This design was run with a modified .lib file in place of the original IHP SG13G2 PDK's. Gate delays, capacitances and power were changed (see the excerpt below), so these are not the results of the original IHP SG13G2. The PDK's .lef, .gds and wire RC files are unchanged.

==> config.mk <==
export PLATFORM = ihp-sg13g2
export DESIGN_NAME = lemming_bridge_arbiter
export DESIGN_NICKNAME = d
export VERILOG_FILES = /design/src/rtl/lemming_bridge_pkg.sv /design/src/rtl/lemming_rr_pick.sv /design/src/rtl/lemming_bridge_arbiter.sv
export SDC_FILE = /design/constraint.sdc
export NUM_CORES = 1
export LEC_CHECK = 0
export BUFFER_PORTS_ARGS = -buffer_cell sg13g2_buf_4
export CORE_MARGIN = 24
export CORE_UTILIZATION = 35
export CTS_BUF_LIST = sg13g2_buf_4 sg13g2_buf_8
export DETAILED_ROUTE_END_ITERATION = 6
export LIB_FILES = /design/modified/sg13g2_stdcell_typ_1p20V_25C.lib
export PLACE_DENSITY_LB_ADDON = 0.15
export SYNTH_ARGS = -nofsm -noshare
export SYNTH_HDL_FRONTEND = slang
export SYNTH_SLANG_ARGS = --single-unit
export TNS_END_PERCENT = 100
==> constraint.sdc <==
create_clock -name clk -period 1.69 [get_ports clk]
set_clock_uncertainty 0.2 [all_clocks]
set_input_delay 0.2535 -clock clk [delete_from_list [all_inputs] [get_ports clk]]
set_output_delay 0.2535 -clock clk [all_outputs]
set_load 0.01 [all_outputs]
==> src/rtl/lemming_bridge_pkg.sv <==
// lemming_bridge_pkg: shared types, default sizing and width helper for the
// single-lane bridge arbiter.
package lemming_bridge_pkg;

   typedef enum logic [1:0] {
      IDLE  = 2'd0,
      CROSS = 2'd1,
      COOL  = 2'd2
   } state_t;

   localparam int unsigned DEF_N            = 4;
   localparam int unsigned DEF_CROSS_CYCLES = 4;
   localparam int unsigned DEF_COOL_CYCLES  = 1;

   // Bits needed to index/count n distinct values; never less than one bit.
   function automatic int unsigned lb_width(input int unsigned n);
      return (n <= 2) ? 1 : $clog2(n);
   endfunction

endpackage

==> src/rtl/lemming_rr_pick.sv <==
// lemming_rr_pick: combinational round-robin picker. Returns the first
// eligible lemming found scanning upward from ptr, wrapping at N-1.
module lemming_rr_pick #(
   parameter int unsigned N  = 4,
   parameter int unsigned PW = 2
) (
   input  logic [N-1:0]  elig,
   input  logic [PW-1:0] ptr,
   output logic          valid,
   output logic [PW-1:0] idx
);

   logic [PW-1:0] pos;

   // Walk offsets from farthest to nearest so the nearest eligible bit wins.
   always_comb begin
      valid = |elig;
      idx   = '0;
      pos   = '0;
      for (int i = int'(N) - 1; i >= 0; i--) begin
         pos = PW'((int'(ptr) + i) % int'(N));
         if (elig[pos]) begin
            idx = pos;
         end
      end
   end

endmodule

==> src/rtl/lemming_bridge_arbiter.sv <==
// lemming_bridge_arbiter: round-robin owner of the single-lane bridge.
// Grants one eligible lemming (req & ground) at a time for CROSS_CYCLES,
// then idles for COOL_CYCLES before the next arbitration.
// Optional feature macro: LEMMING_BRIDGE_ABORT_EN -- when defined, the owner
// losing ground mid-crossing aborts the crossing and pulses aaah.
module lemming_bridge_arbiter
   import lemming_bridge_pkg::*;
#(
   parameter int unsigned N            = DEF_N,
   parameter int unsigned CROSS_CYCLES = DEF_CROSS_CYCLES,
   parameter int unsigned COOL_CYCLES  = DEF_COOL_CYCLES,
   localparam int unsigned HW          = lb_width(N)
) (
   input  logic          clk,
   input  logic          reset,
   input  logic [N-1:0]  req,
   input  logic [N-1:0]  ground,
   output logic [N-1:0]  grant,
   output logic [HW-1:0] holder,
   output logic          busy,
   output logic [N-1:0]  crossed,
   output logic          aaah
);

   localparam int unsigned CNT_MAX   = (CROSS_CYCLES > COOL_CYCLES) ? CROSS_CYCLES : COOL_CYCLES;
   localparam int unsigned CW        = lb_width(CNT_MAX);
   localparam int unsigned CROSS_END = CROSS_CYCLES - 1;
   localparam int unsigned COOL_END  = (COOL_CYCLES == 0) ? 0 : COOL_CYCLES - 1;

   state_t        state_q, state_d;
   logic [HW-1:0] ptr_q, ptr_d;
   logic [CW-1:0] cnt_q, cnt_d;
   logic [N-1:0]  grant_d;
   logic [HW-1:0] holder_d;
   logic          busy_d;
   logic [N-1:0]  crossed_d;
   logic          aaah_d;
   logic          fell;
   logic [HW-1:0] ptr_after;

   logic          pick_vld;
   logic [HW-1:0] pick_idx;

   lemming_rr_pick #(
      .N  (N),
      .PW (HW)
   ) u_pick (
      .elig  (req & ground),
      .ptr   (ptr_q),
      .valid (pick_vld),
      .idx   (pick_idx)
   );

   // Owner falling off mid-crossing; tied low when the abort feature is absent.
   always_comb begin
`ifdef LEMMING_BRIDGE_ABORT_EN
      fell = ~ground[holder];
`else
      fell = 1'b0;
`endif
   end

   // Next-state and next-output decisions; every register's next value defaults to hold/idle.
   always_comb begin
      state_d   = state_q;
      ptr_d     = ptr_q;
      cnt_d     = cnt_q;
      grant_d   = grant;
      holder_d  = holder;
      crossed_d = '0;
      aaah_d    = 1'b0;
      ptr_after = (holder == HW'(N - 1)) ? '0 : holder + 1'b1;

      case (state_q)
         IDLE: begin
            if (pick_vld) begin
               state_d  = CROSS;
               grant_d  = N'(1) << pick_idx;
               holder_d = pick_idx;
               cnt_d    = '0;
            end
         end
         CROSS: begin
            if (fell || (cnt_q == CW'(CROSS_END))) begin
               grant_d = '0;
               ptr_d   = ptr_after;
               cnt_d   = '0;
               state_d = (COOL_CYCLES == 0) ? IDLE : COOL;
               if (fell) begin
                  aaah_d = 1'b1;
               end else begin
                  crossed_d = grant;
               end
            end else begin
               cnt_d = cnt_q + 1'b1;
            end
         end
         COOL: begin
            if (cnt_q == CW'(COOL_END)) begin
               state_d = IDLE;
               cnt_d   = '0;
            end else begin
               cnt_d = cnt_q + 1'b1;
            end
         end
         default: begin
            state_d = IDLE;
            grant_d = '0;
            cnt_d   = '0;
         end
      endcase

      busy_d = (state_d != IDLE);
   end

   // State, pointer, counter and all registered outputs; reset clears everything.
   always_ff @(posedge clk) begin
      if (reset) begin
         state_q <= IDLE;
         ptr_q   <= '0;
         cnt_q   <= '0;
         grant   <= '0;
         holder  <= '0;
         busy    <= 1'b0;
         crossed <= '0;
         aaah    <= 1'b0;
      end else begin
         state_q <= state_d;
         ptr_q   <= ptr_d;
         cnt_q   <= cnt_d;
         grant   <= grant_d;
         holder  <= holder_d;
         busy    <= busy_d;
         crossed <= crossed_d;
         aaah    <= aaah_d;
      end
   end

endmodule

==> ihp-sg13g2_excerpts/config.mk <==
# From ihp-sg13g2/config.mk (excerpt)
# A value set with ?= is a default, which the design's own settings replace.
export DONT_USE_CELLS += \
sg13g2_lgcp_1 \
sg13g2_sighold \
sg13g2_slgcp_1 \
sg13g2_dfrbp_2
export IO_PLACER_V ?= Metal2
export IO_PLACER_H ?= Metal3
export CORE_MARGIN ?= 17.5
export PLACE_DENSITY ?= 0.65
export MIN_ROUTING_LAYER    ?= Metal2
export MAX_ROUTING_LAYER    ?= Metal5
==> ihp-sg13g2_excerpts/tech.lef <==
# From ihp-sg13g2/lef/sg13g2_tech.lef (excerpt)
LAYER Metal1
  TYPE ROUTING ;
  DIRECTION HORIZONTAL ;
  PITCH 0.42 ;
  WIDTH 0.16 ;
END Metal1
LAYER Metal2
  TYPE ROUTING ;
  DIRECTION VERTICAL ;
  PITCH 0.48 ;
  WIDTH 0.20 ;
END Metal2
LAYER Metal3
  TYPE ROUTING ;
  DIRECTION HORIZONTAL ;
  PITCH 0.42 ;
  WIDTH 0.20 ;
END Metal3
LAYER Metal4
  TYPE ROUTING ;
  DIRECTION VERTICAL ;
  PITCH 0.48 ;
  WIDTH 0.20 ;
END Metal4
LAYER Metal5
  TYPE ROUTING ;
  DIRECTION HORIZONTAL ;
  PITCH 0.42 ;
  WIDTH 0.20 ;
END Metal5
# From ihp-sg13g2/lef/sg13g2_stdcell.lef (excerpt)
SITE CoreSite
  CLASS CORE ;
  SIZE 0.48 BY 3.78 ;
END CoreSite
==> ihp-sg13g2_excerpts/setRC.tcl <==
# From ihp-sg13g2/setRC.tcl (excerpt)
# Resistance in kohm and capacitance in pF, per um of wire. Final timing uses extracted values instead.
set_layer_rc -layer Metal2 -resistance 2.53519E-03 -capacitance 1.69121E-04
set_layer_rc -layer Metal3 -resistance 1.54329E-03 -capacitance 1.82832E-04
set_layer_rc -layer Metal4 -resistance 6.31424E-04 -capacitance 1.66454E-04
set_layer_rc -layer Metal5 -resistance 6.84051E-04 -capacitance 8.57431E-05
set_wire_rc -signal -resistance 2.07259E-03 -capacitance 1.73072E-04
set_wire_rc -clock -resistance 2.48603E-03 -capacitance 1.44812E-04
==> ihp-sg13g2_excerpts/modified/cells.lib <==
/* modified .lib: these are not the original PDK's values */
/* An excerpt, not the whole library; the values are the modified ones that the flow read. It holds,
   for a selection of cell families, the type with the most total area after synthesis (run 1). It
   also covers part of the worst setup path after layout (run 1). Delay tables are given for some
   arcs of that path, cut to the rows and columns near its slews and loads. The other tables are
   samples, cut to their first index points. Everything else is left out. */
/* /design/modified/sg13g2_stdcell_typ_1p20V_25C.lib (modified) */
library (sg13g2_stdcell_typ_1p20V_25C) {
  delay_model : table_lookup;
  capacitive_load_unit (1,pf);
  leakage_power_unit : "1pW";
  time_unit : "1ns";
  voltage_unit : "1V";
  nom_voltage : 1.2;
  power_lut_template (POWER_7x7ds1) {
    variable_1 : input_transition_time;
    variable_2 : total_output_net_capacitance;
  }
  lu_table_template (TIMING_DELAY_7x7ds1) {
    variable_1 : input_net_transition;
    variable_2 : total_output_net_capacitance;
  }
  power_lut_template (passive_POWER_7x1ds1) {
    variable_1 : input_transition_time;
  }
  cell (sg13g2_a21oi_1) {
    area : 9.072;
    cell_leakage_power : 145.386;
    pin (Y) {
      direction : "output";
      function : "!((A1*A2)+B1)";
      max_capacitance : 0.3;
      timing () {
        related_pin : "A1";
        timing_sense : negative_unate;
        timing_type : combinational;
        cell_rise (TIMING_DELAY_7x7ds1) {
          index_1 ("0.0186, 0.0966, 0.174");
          index_2 ("0.001, 0.0234");
          values ( \
            "0.0290843, 0.110796", \
            "0.0450416, 0.13092", \
            "0.0537767, 0.14784" \
          );
        }
      }
    }
    pin (A1) {
      direction : "input";
      capacitance : 0.00358656;
    }
    pin (A2) {
      direction : "input";
      capacitance : 0.00362889;
    }
    pin (B1) {
      direction : "input";
      capacitance : 0.00342517;
    }
  }
  cell (sg13g2_and2_1) {
    area : 9.072;
    cell_leakage_power : 238.065;
    pin (X) {
      direction : "output";
      function : "(A*B)";
      max_capacitance : 0.3;
      timing () {
        related_pin : "B";
        timing_sense : positive_unate;
        timing_type : combinational;
        cell_rise (TIMING_DELAY_7x7ds1) {
          index_1 ("0.174, 0.3294, 0.6408");
          index_2 ("0.001, 0.0234, 0.039");
          values ( \
            "0.108117, 0.170447, 0.208906", \
            "0.134872, 0.199424, 0.237814", \
            "0.171508, 0.242868, 0.280847" \
          );
        }
      }
    }
    pin (A) {
      direction : "input";
      capacitance : 0.00335618;
    }
    pin (B) {
      direction : "input";
      capacitance : 0.00334768;
    }
  }
  cell (sg13g2_buf_1) {
    area : 7.2576;
    cell_leakage_power : 187.539;
    pin (X) {
      direction : "output";
      function : "A";
      max_capacitance : 0.3;
      timing () {
        related_pin : "A";
        timing_sense : positive_unate;
        timing_type : combinational;
        cell_rise (TIMING_DELAY_7x7ds1) {
          index_1 ("0.0186, 0.0966, 0.174");
          index_2 ("0.001, 0.0234");
          values ( \
            "0.0387667, 0.0899457", \
            "0.06472, 0.116398", \
            "0.0809546, 0.133208" \
          );
        }
      }
    }
    pin (A) {
      direction : "input";
      capacitance : 0.00258026;
    }
  }
  cell (sg13g2_dfrbpq_1) {
    area : 48.9888;
    cell_leakage_power : 1000.61;
    pin (Q) {
      direction : "output";
      function : "IQ";
      max_capacitance : 0.3;
      timing () {
        related_pin : "CLK";
        timing_sense : non_unate;
        timing_type : rising_edge;
        cell_rise (TIMING_DELAY_7x7ds1) {
          index_1 ("0.0186, 0.0966");
          index_2 ("0.0234, 0.039");
          values ( \
            "0.206047, 0.246331", \
            "0.241523, 0.281915" \
          );
        }
      }
    }
    pin (CLK) {
      direction : "input";
      capacitance : 0.00285277;
      internal_power () {
        rise_power (passive_POWER_7x1ds1) {
          index_1 ("0.0186, 0.0966, 0.174");
          values ( \
            "0.00806416, 0.00778216, 0.00780144" \
          );
        }
      }
    }
    pin (D) {
      direction : "input";
      capacitance : 0.00146221;
    }
    pin (RESET_B) {
      direction : "input";
      capacitance : 0.00523926;
    }
    ff (IQ,IQN) {
      clear : "RESET_B'";
      clocked_on : "CLK";
      next_state : "D";
    }
  }
  cell (sg13g2_inv_1) {
    area : 5.4432;
    cell_leakage_power : 165.068;
    pin (Y) {
      direction : "output";
      function : "!(A)";
      max_capacitance : 0.3;
      timing () {
        related_pin : "A";
        timing_sense : negative_unate;
        timing_type : combinational;
        cell_rise (TIMING_DELAY_7x7ds1) {
          index_1 ("0.0186, 0.0966, 0.174");
          index_2 ("0.001, 0.0234, 0.039");
          values ( \
            "0.0141896, 0.0585789, 0.0884145", \
            "0.027485, 0.0878915, 0.118916", \
            "0.0341269, 0.111111, 0.145754" \
          );
        }
      }
    }
    pin (A) {
      direction : "input";
      capacitance : 0.00349829;
    }
  }
  cell (sg13g2_mux2_2) {
    area : 19.9584;
    cell_leakage_power : 411.358;
    pin (X) {
      direction : "output";
      function : "(!S*A0)+(S*A1)";
      max_capacitance : 0.6;
      timing () {
        related_pin : "A0";
        timing_sense : positive_unate;
        timing_type : combinational;
        cell_rise (TIMING_DELAY_7x7ds1) {
          index_1 ("0.0186, 0.0966");
          index_2 ("0.001, 0.0468, 0.078");
          values ( \
            "0.0594075, 0.110723, 0.139903", \
            "0.0842747, 0.135885, 0.165017" \
          );
        }
      }
    }
    pin (A0) {
      direction : "input";
      capacitance : 0.00243943;
    }
    pin (A1) {
      direction : "input";
      capacitance : 0.00253024;
    }
    pin (S) {
      direction : "input";
      capacitance : 0.00443712;
    }
  }
  cell (sg13g2_nand2_1) {
    area : 7.2576;
    cell_leakage_power : 147.867;
    pin (Y) {
      direction : "output";
      function : "!(A*B)";
      max_capacitance : 0.3;
      internal_power () {
        related_pin : "B";
        rise_power (POWER_7x7ds1) {
          index_1 ("0.0186, 0.0966");
          index_2 ("0.001, 0.0234, 0.039");
          values ( \
            "0.00109335, 0.00117604, 0.00116221", \
            "0.00100784, 0.00109974, 0.00110265" \
          );
        }
      }
    }
    pin (A) {
      direction : "input";
      capacitance : 0.00303023;
    }
    pin (B) {
      direction : "input";
      capacitance : 0.00312703;
    }
  }
  cell (sg13g2_nand2b_2) {
    area : 14.5152;
    pin (Y) {
      direction : "output";
      function : "!(!A_N*B)";
      max_capacitance : 0.6;
      timing () {
        related_pin : "B";
        timing_sense : negative_unate;
        timing_type : combinational;
        cell_fall (TIMING_DELAY_7x7ds1) {
          index_1 ("0.0966, 0.174");
          index_2 ("0.001, 0.0468, 0.078");
          values ( \
            "0.0383532, 0.134597, 0.187902", \
            "0.0475923, 0.162941, 0.219493" \
          );
        }
      }
    }
    pin (A_N) {
      direction : "input";
      capacitance : 0.00230966;
    }
    pin (B) {
      direction : "input";
      capacitance : 0.00589644;
    }
  }
  cell (sg13g2_nor2_1) {
    area : 7.2576;
    cell_leakage_power : 153.408;
    pin (Y) {
      direction : "output";
      function : "!(A+B)";
      max_capacitance : 0.3;
      timing () {
        related_pin : "B";
        timing_sense : negative_unate;
        timing_type : combinational;
        cell_rise (TIMING_DELAY_7x7ds1) {
          index_1 ("0.0186, 0.0966");
          index_2 ("0.001, 0.0234");
          values ( \
            "0.036507, 0.172921", \
            "0.0600678, 0.209284" \
          );
        }
      }
    }
    pin (A) {
      direction : "input";
      capacitance : 0.00285824;
    }
    pin (B) {
      direction : "input";
      capacitance : 0.00274392;
    }
  }
  cell (sg13g2_o21ai_1) {
    area : 9.072;
    cell_leakage_power : 164.632;
    pin (Y) {
      direction : "output";
      function : "!((A1+A2)*B1)";
      max_capacitance : 0.3;
      timing () {
        related_pin : "A1";
        timing_sense : negative_unate;
        timing_type : combinational;
        cell_rise (TIMING_DELAY_7x7ds1) {
          index_1 ("0.0186, 0.0966, 0.174");
          index_2 ("0.001, 0.0234");
          values ( \
            "0.0695152, 0.232572", \
            "0.0991622, 0.266273", \
            "0.118439, 0.295116" \
          );
        }
      }
      internal_power () {
        related_pin : "B1";
        rise_power (POWER_7x7ds1) {
          index_1 ("0.0186, 0.0966");
          index_2 ("0.001, 0.0234");
          values ( \
            "0.0012946, 0.00168719", \
            "0.00117737, 0.00150676" \
          );
        }
      }
    }
    pin (A1) {
      direction : "input";
      capacitance : 0.0043493;
    }
    pin (A2) {
      direction : "input";
      capacitance : 0.00430937;
    }
    pin (B1) {
      direction : "input";
      capacitance : 0.00414042;
    }
  }
  cell (sg13g2_or2_1) {
    area : 9.072;
    cell_leakage_power : 211.407;
    pin (X) {
      direction : "output";
      function : "(A+B)";
      max_capacitance : 0.3;
      timing () {
        related_pin : "A";
        timing_sense : positive_unate;
        timing_type : combinational;
        cell_rise (TIMING_DELAY_7x7ds1) {
          index_1 ("0.0186, 0.0966");
          index_2 ("0.001, 0.0234, 0.039");
          values ( \
            "0.0366384, 0.0795216, 0.107753", \
            "0.0607948, 0.104018, 0.132284" \
          );
        }
      }
    }
    pin (A) {
      direction : "input";
      capacitance : 0.00261688;
    }
    pin (B) {
      direction : "input";
      capacitance : 0.00243495;
    }
  }
  cell (sg13g2_tiehi) {
    area : 7.2576;
    cell_leakage_power : 99.8737;
    pin (L_HI) {
      direction : "output";
      function : "1";
    }
  }
  cell (sg13g2_xnor2_1) {
    area : 14.5152;
    cell_leakage_power : 370.057;
    pin (Y) {
      direction : "output";
      function : "!(A^B)";
      max_capacitance : 0.3;
      timing () {
        related_pin : "A";
        timing_sense : non_unate;
        timing_type : combinational;
        cell_rise (TIMING_DELAY_7x7ds1) {
          index_1 ("0.0186, 0.0966, 0.174");
          index_2 ("0.001, 0.0234");
          values ( \
            "0.0342695, 0.117441", \
            "0.0516208, 0.137707", \
            "0.0623997, 0.155211" \
          );
        }
      }
    }
    pin (A) {
      direction : "input";
      capacitance : 0.00590288;
    }
    pin (B) {
      direction : "input";
      capacitance : 0.00534273;
    }
  }
}
The following results are with the modified .lib, not the original.
== The excerpt's cells in the synthesized netlist (run 1) ==
{| class="wikitable"
|+ Cells by type
! cell type !! count !! area of all instances (sq um)
|-
| dfrbpq_1 || 17 || 832.8
|-
| nand2_1 || 10 || 72.6
|-
| o21ai_1 || 8 || 72.6
|-
| nor2_1 || 9 || 65.3
|-
| a21oi_1 || 7 || 63.5
|-
| and2_1 || 4 || 36.3
|-
| inv_1 || 5 || 27.2
|-
| mux2_2 || 1 || 20.0
|-
| or2_1 || 2 || 18.1
|-
| buf_1 || 2 || 14.5
|-
| nand2b_2 || 1 || 14.5
|-
| xnor2_1 || 1 || 14.5
|-
| tiehi || 1 || 7.3
|-
| types not in the excerpt (14) || 26 || 304.6
|-
| total || 94 || 1563.8
|}

== Slew, load and delay along the final worst setup path (run 1) ==
With extracted wires. A load is pins plus wire; the timer also models wire resistance, so a delay can differ from the table's value at that load.

* Kind: reg2reg
* Clock arrival at the launching flip-flop: 0.1442 ns

{| class="wikitable"
|+ Arc by arc
! cell type !! timing arc !! transitions !! input wire delay (ns) !! input slew (ns) !! load capacitance (pF) !! arc delay (ns) !! arrival at the output (ns)
|-
| dfrbpq_1 || CLK to Q || rise to rise || 0.0000 || 0.0328 || 0.0330 || 0.2370 || 0.3812
|-
| nor2b_2 || B_N to Y || rise to rise || 0.0003 || 0.1295 || 0.0244 || 0.2025 || 0.5840
|-
| nand2b_2 || B to Y || rise to fall || 0.0002 || 0.1268 || 0.0241 || 0.0939 || 0.6781
|-
| nor2_1 || B to Y || fall to rise || 0.0002 || 0.0776 || 0.0211 || 0.1850 || 0.8633
|-
| and2_1 || B to X || rise to rise || 0.0003 || 0.1965 || 0.0028 || 0.1170 || 0.9806
|}

* Arrival: 0.9806 ns
* Required time: 1.5251 ns
* Path slack: 0.5445 ns

The following results are with the modified .lib, not the original.
==> impl_metrics.sql, run 1 <==
INSERT INTO impl_metrics (metric_group, metric, value, unit) VALUES
('floorplanning', 'std_cell_rows', '17', ''),
('hold_path', 'hold_wc_path_type', 'input pin to flop', ''),
('floorplanning', 'floorplan.io_pins', '22', ''),
('placed_design', 'dp_cells', '129', ''),
('clock_tree', 'cts_setup_buffers', '0', ''),
('clock_tree', 'clk_path_buf_depth', '2', ''),
('floorplanning', 'taps', '0', ''),
('sta', 'timing.final.hold_violations', '0', ''),
('synth', 'synth.lib_cells_used.distinct', '27', ''),
('layout', 'fillCellCount', '268', ''),
('sta', 'period_share', '67.8', '%'),
('placed_design', 'port_buffer_cells', '20', ''),
('power', 'p_leak', '256', 'nW'),
('synth', 'synthXorXnorAreaFrac', '1.86', '%'),
('floorplanning', 'start_util', '36.5', '%'),
('power', 'power_per_cell_area', '343', 'nW/um^2'),
('setup_path', 'worst-setup-path-type', 'flop to flop', ''),
('floorplanning', 'chipWidth', '115', 'um'),
('synth', 'post-synth-top-area-fraction', '53.3', '%'),
('floorplanning', 'placeableCoreArea', '4290', 'um^2'),
('sta', 'timing.final.setup_violations', '0', ''),
('power', 'total_power', '0.703', 'mW'),
('setup_path', 'worstPathRequired', '1530', 'ps'),
('routing', 'routed_via_density', '5.11', ''),
('sta', 'maxSlewHeadroom', '89.6', '%'),
('sta', 'timing.final.crit_period', '1150', 'ps'),
('clock_tree', 'insertion_delay', '140', 'ps'),
('sta', 'timing.final.max_slew_violations', '0', ''),
('synth', 'synth_simple_gate_area_share', '24.2', '%'),
('setup_path', 'crit_path_cell_trace', 'nor2b_2 > nand2b_2 > nor2_1 > and2_1', ''),
('sta', 'fanout_violations', '0', ''),
('setup_path', 'max_stage_delay', '240', 'ps'),
('synth', 'syn_inst', '94', ''),
('flow_run', 'max_cap_viol_count', '0', ''),
('setup_path', 'crit_family', 'simple AND/OR/NAND/NOR gates', ''),
('clock_tree', 'cts_tree', 'done', ''),
('synth', 'seq_area_frac_synth', '53.3', '%'),
('setup_path', 'critPathArrivalTime', '980', 'ps'),
('floorplanning', 'die_area', '13200', 'um^2'),
('clock_tree', 'post_cts.resized_instances', '0', ''),
('synth', 'synthMostInstantiatedCell', 'sg13g2_dfrbpq_1', ''),
('clock_tree', 'clock_sinks', '17', ''),
('layout', 'final_nets', '146', ''),
('synth', 'ys_warn_count', '1', ''),
('layout', 'drive_gt1_share', '23.4', '%'),
('setup_path', 'critPathBufInv', '0', ''),
('clock_tree', 'cts-root-buf', 'sg13g2_buf_4', ''),
('clock_tree', 'clkTransAtPathRegs', '30', 'ps'),
('placed_design', 'finalWeightedCongestion', '0.457', ''),
('synth', 'netlist.top_cell.by_area', 'sg13g2_dfrbpq_1', ''),
('setup_path', 'critPathMaxFanout', '6', ''),
('sta', 'tightest_slew', '261', 'ps'),
('sta', 'timing.hold.ws', '30.9', 'ps'),
('setup_path', 'timing.critical_path.to_type', 'flop', ''),
('clock_tree', 'cts-buffers-inserted', '5', ''),
('routing', 'detail_route.wirelength', '2800', 'um'),
('routing', 'drt-wirelength-per-cell', '20.4', 'um'),
('layout', 'ff_latch_area', '833', 'um^2'),
('clock_tree', 'cts_hold_buf', '0', ''),
('sta', 'rsz0062_at_grt', 'no', ''),
('outcome', 'status', 'finished, final reports clean', ''),
('synth', 'number_of_synthesized_register_bits', '17', ''),
('placed_design', 'dp.final_hpwl', '2270', 'um'),
('grt', 'first_global_vias', '726', ''),
('layout', 'layoutNonFillerInstCount', '137', ''),
('setup_path', 'crit_slowest_cell', 'sg13g2_dfrbpq_1', ''),
('synth', 'synth_comb_area_leader', 'simple AND/OR/NAND/NOR gates', ''),
('synth', 'ys_dominant_reg_cell', 'sg13g2_dfrbpq_1', ''),
('grt', 'grtUsageTotal', '3.28', '%'),
('routing', 'detailedRoute.firstIterationViolations', '67', ''),
('power', 'ir_drop', '1.77', 'mV');
## worst paths after layout
| check | start | endpoint | cells after the start |
|---|---|---|---|
| setup reg to reg | state_q[0] | crossed[2] | 4 |
| setup / recovery | state_q[0] | crossed[2] | 4 |
| hold reg to reg | grant[3] | crossed[3] | 1 |
| hold / removal | reset | ptr_q[0] | 2 |
## cells by family after synthesis
logic type,after synthesis
AO/OA/AOI/OAI,24
XOR/XNOR,2
buffers and inverters,7
flip-flops,17
multiplexers,1
other,2
AND/OR/NAND/NOR,41
## sequential cells by signal, indices dropped and copies added (netlist names)
signal / cells
state_q: 2
crossed: 4
holder: 2
busy: 1
grant: 4
ptr_q: 2
cnt_q: 2
## through the flow
| step | setup WS [ps] | util [%] | instance area, um^2 |
|---|---|---|---|
| 3_3_place_gp | 514 | 45.8 | 1960 |
| 6_report | 545 | 47.9 | 2050 |
| 3_5_place_dp | 498 | 45.8 | 1960 |
| 5_1_grt | 435 | 47.9 | 2050 |
| 4_1_cts | 530 | 47.9 | 2050 |
| 2_1_floorplan | 650 | - | 1680 |
## cell usage in the layout (no fill, tap or decap)
cell type / n
sg13g2_a22oi_1: 5
sg13g2_nand2b_2: 1
sg13g2_a221oi_1: 3
sg13g2_o21ai_1: 8
sg13g2_inv_1: 8
sg13g2_or2_1: 2
sg13g2_nand2_1: 10
sg13g2_a21o_1: 1
sg13g2_and3_1: 1
sg13g2_xnor2_1: 1
sg13g2_mux2_2: 1
sg13g2_buf_1: 1
sg13g2_nand3_1: 2
sg13g2_a21oi_1: 7
sg13g2_nor4_2: 1
sg13g2_nor2b_2: 2
sg13g2_nor2_1: 9
sg13g2_tiehi: 17
sg13g2_buf_4: 25
sg13g2_xor2_1: 1
sg13g2_nor2b_1: 3
sg13g2_nand2b_1: 1
sg13g2_dfrbpq_1: 17
sg13g2_nor4_1: 1
sg13g2_nand3b_1: 2
sg13g2_tielo: 1
sg13g2_and2_2: 2
sg13g2_and2_1: 4
## report_power, final
part / switching, mW / internal, mW
registers: 0.0118 / 0.412
clock network: 0.103 / 0.0995
logic: 0.0412 / 0.0353
## cell type report
cell class                      count  share of cell area [%]
Clock buffer                        5                    3.54
Inverter                            5                    1.33
Timing Repair Buffer               21                    14.5
Sequential cell                    17                    40.6
Tie cell                           18                    6.37
Clock inverter                      3                   0.796
Multi-Input combinational cell     68                    32.9
## routing by layer
layer,global-route usage (%),up-vias,wire [um]
Metal1,-,408,-
Metal2,8.89,285,1740
Metal3,4.76,7,1030
Metal4,0,0,32
Metal5,0,-,0
Note: power is estimated with default switching activity, not from simulation.
==> run 2: changes to the inputs <==
==> constraint.sdc (replaced) <==
create_clock -name clk -period 0.95 [get_ports clk]
set_clock_uncertainty 0.2 [all_clocks]
set_input_delay 0.1425 -clock clk [delete_from_list [all_inputs] [get_ports clk]]
set_output_delay 0.1425 -clock clk [all_outputs]
set_load 0.01 [all_outputs]
The following results are with the modified .lib, not the original.
==> impl_metrics.sql, run 2 (synthesized netlist as in run 1, its figures left out) <==
INSERT INTO impl_metrics (metric_group, metric, value, unit) VALUES
('sta', 'timing.final.max_slew_violations', '0', ''),
('floorplanning', 'die_area', '13200', 'um^2'),
('placed_design', 'port_buffer_cells', '20', ''),
('floorplanning', 'floorplan.io_pins', '22', ''),
('sta', 'maxSlewHeadroom', '93.0', '%'),
('sta', 'timing.hold.ws', '0.688', 'ps'),
('setup_path', 'timing.critical_path.to_type', 'flop', ''),
('routing', 'post-route-drc-count', '0', ''),
('routing', 'drtAntennaViolNets', '0', ''),
('setup_path', 'critPathMaxFanout', '4', ''),
('layout', 'largest_registers', 'crossed (4), grant (4)', ''),
('clock_tree', 'cts-root-buf', 'sg13g2_buf_4', ''),
('routing', 'detailedRoute.firstIterationViolations', '48', ''),
('clock_tree', 'clk_path_buf_depth', '2', ''),
('sta', 'tightest_slew', '175', 'ps'),
('routing', 'drt-pass1-iter-count', '4', ''),
('grt', 'wire_length_of_the_first_global_routing_pass', '4900', 'um'),
('hold_path', 'min_path_cells', '3', ''),
('placed_design', 'pre_cts_ws', '-70.0', 'ps'),
('sta', 'timing.final.crit_period', '927', 'ps'),
('routing', 'drt-wirelength-per-cell', '18.9', 'um'),
('grt', 'global_route.overflow_total', '0', ''),
('floorplanning', 'chipWidth', '115', 'um'),
('clock_tree', 'cts_tree', 'done', ''),
('sta', 'max_clock_freq', '1080', 'MHz'),
('layout', 'mostFrequentLayoutCell', 'sg13g2_buf_4', ''),
('power', 'ir_drop', '3.32', 'mV'),
('floorplanning', 'start_util', '36.5', '%'),
('layout', 'layout_common_cells', 'sg13g2_buf_4 (25), sg13g2_buf_1 (24), sg13g2_tiehi (17), sg13g2_dfrbpq_1 (13), sg13g2_nand2_1 (10)', ''),
('routing', 'route.metal3.wl', '1150', 'um'),
('power', 'total_power', '1.29', 'mW'),
('setup_path', 'worstPathRequired', '780', 'ps'),
('routing', 'detail_route.wirelength', '3080', 'um'),
('routing', 'metal4_wirelength', '40', 'um'),
('outcome', 'status', 'finished, final reports clean', ''),
('clock_tree', 'clkTransAtPathRegs', '30', 'ps'),
('hold_path', 'hold_wc_path_type', 'input pin to flop', ''),
('setup_path', 'worst-setup-path-type', 'flop to flop', ''),
('floorplanning', 'chipHeight', '115', 'um'),
('sta', 'timing.final.setup_violations', '0', ''),
('layout', 'postLayoutCoreUtil', '53.5', '%'),
('grt', 'antenna_found_initial', '0', ''),
('setup_path', 'crit_startpoint', 'state_q[0]', ''),
('sta', 'period_share', '97.6', '%'),
('sta', 'rsz0062_at_grt', 'yes', ''),
('placed_design', 'finalWeightedCongestion', '0.460', ''),
('setup_path', 'reg2regPathDepth', '4', ''),
('clock_tree', 'ctsHtreeMaxLevel', '2', ''),
('grt', 'first_global_vias', '825', ''),
('layout', 'drive_gt1_share', '27.0', '%'),
('setup_path', 'reg2reg_slack', '20', 'ps'),
('setup_path', 'critical_path.startpoint_type', 'flop', ''),
('clock_tree', 'clock_sinks', '17', ''),
('clock_tree', 'cts-buffers-inserted', '5', ''),
('clock_tree', 'insertion_delay', '140', 'ps'),
('setup_path', 'critPathArrivalTime', '760', 'ps'),
('routing', 'routed_via_density', '5.06', ''),
('layout', 'antennaDiodeCount', '0', ''),
('setup_path', 'critPathBufInv', '0', ''),
('hold_path', 'timing.hold.worst_endpoint', 'crossed[0]', ''),
('grt', 'largest_net_degree_at_the_start_of_global_routing', '6', ''),
('setup_path', 'crit_family', 'simple AND/OR/NAND/NOR gates', ''),
('sta', 'fanout_violations', '0', ''),
('placed_design', 'dp.final_hpwl', '2460', 'um'),
('floorplanning', 'std_cell_rows', '17', ''),
('setup_path', 'max_stage_delay', '180', 'ps'),
('flow_run', 'max_cap_viol_count', '0', ''),
('power', 'power_per_cell_area', '560', 'nW/um^2'),
('floorplanning', 'placeableCoreArea', '4290', 'um^2'),
('sta', 'timing.final.hold_violations', '0', ''),
('grt', 'grtUsageTotal', '3.52', '%'),
('setup_path', 'critical_path.reg2reg.endpoint', 'crossed[1]', ''),
('setup_path', 'critical_path.reg2reg.startpoint', 'state_q[0]', ''),
('floorplanning', 'taps', '0', ''),
('hold_path', 'hold_path_startpoint', 'reset', ''),
('power', 'p_leak', '234', 'nW'),
('routing', 'metal2Wirelength', '1880', 'um'),
('setup_path', 'crit_path_cell_trace', 'nor2b_2 > nand2b_2 > nor2_2 > and2_1', ''),
('setup_path', 'crit_slowest_cell', 'sg13g2_dfrbpq_2', ''),
('layout', 'syn_to_final_growth', '46.8', '%'),
('routing', 'dr_total_vias', '824', ''),
('sta', 'worst_slack', '23.0', 'ps'),
('layout', 'final_nets', '172', '');
[run 2: cell count changes in the layout (fill, tap and decap cells not counted), sizes merged]
| cell | delta |
|---|---|
| buf | +24 |
| dlygate4sd3 | +2 |
[run 2: timing repair]
item | in CTS | in global routing
pin swaps | 0 | 10
setup buffers | 1 | 2
gates resized for setup | 2 | 8
hold buffers | 1 | 1
endpoints found under the setup margin | 2 | 16
hold endpoints to repair | 4 | 1
[run 2: worst register-to-register path, delay by kind of cell, from the launching register on]
kind             cells  stage delay (ps)
flip-flops           1              180
AND/OR/NAND/NOR      4              430
[run 2: metal layers]
layer | vias to the layer above | track usage, % | part of all wire [%]
Metal5 | - | 0 | 0
Metal2 | 355 | 9.74 | 61
Metal3 | 12 | 4.93 | 37
Metal4 | 0 | 0 | 1.3
Metal1 | 457 | - | -
[run 2: cell type report]
type | count | area (um^2)
repair buffers | 47 | 506
multi-input cells | 68 | 700
fillers | 259 | 1990
tie cells | 18 | 131
clock buffers | 5 | 72.6
clock inverters | 3 | 16.3
flip-flops and latches | 17 | 840
inverters | 5 | 29.0
[run 2: how the worst max path moves through the flow]
stage / end / slack (ps) / cells past startpoint
after floorplan: busy / 7 / 5
after global placement: grant[1] / -70 / 7
after detailed placement: grant[1] / -70 / 7
after CTS: grant[1] / 0.6 / 5
after global routing: crossed[1] / -30 / 4
final: crossed[1] / 20 / 4
[run 2: report_power, final]
group          total, mW  switching [mW]  internal (mW)
sequential         0.749          0.0149          0.734
combinational      0.176          0.0925         0.0840
clock              0.360           0.183          0.177
total               1.29           0.291          0.995
[run 2: stage by stage]
step                cell area [um^2]  std cells  setup TNS [ps]
floorplan                       1680        110               0
global placement                2130        151            -329
detailed placement              2130        151            -351
CTS                             2250        161               0
global route                    2300        163            -198
finish                          2300        163               0
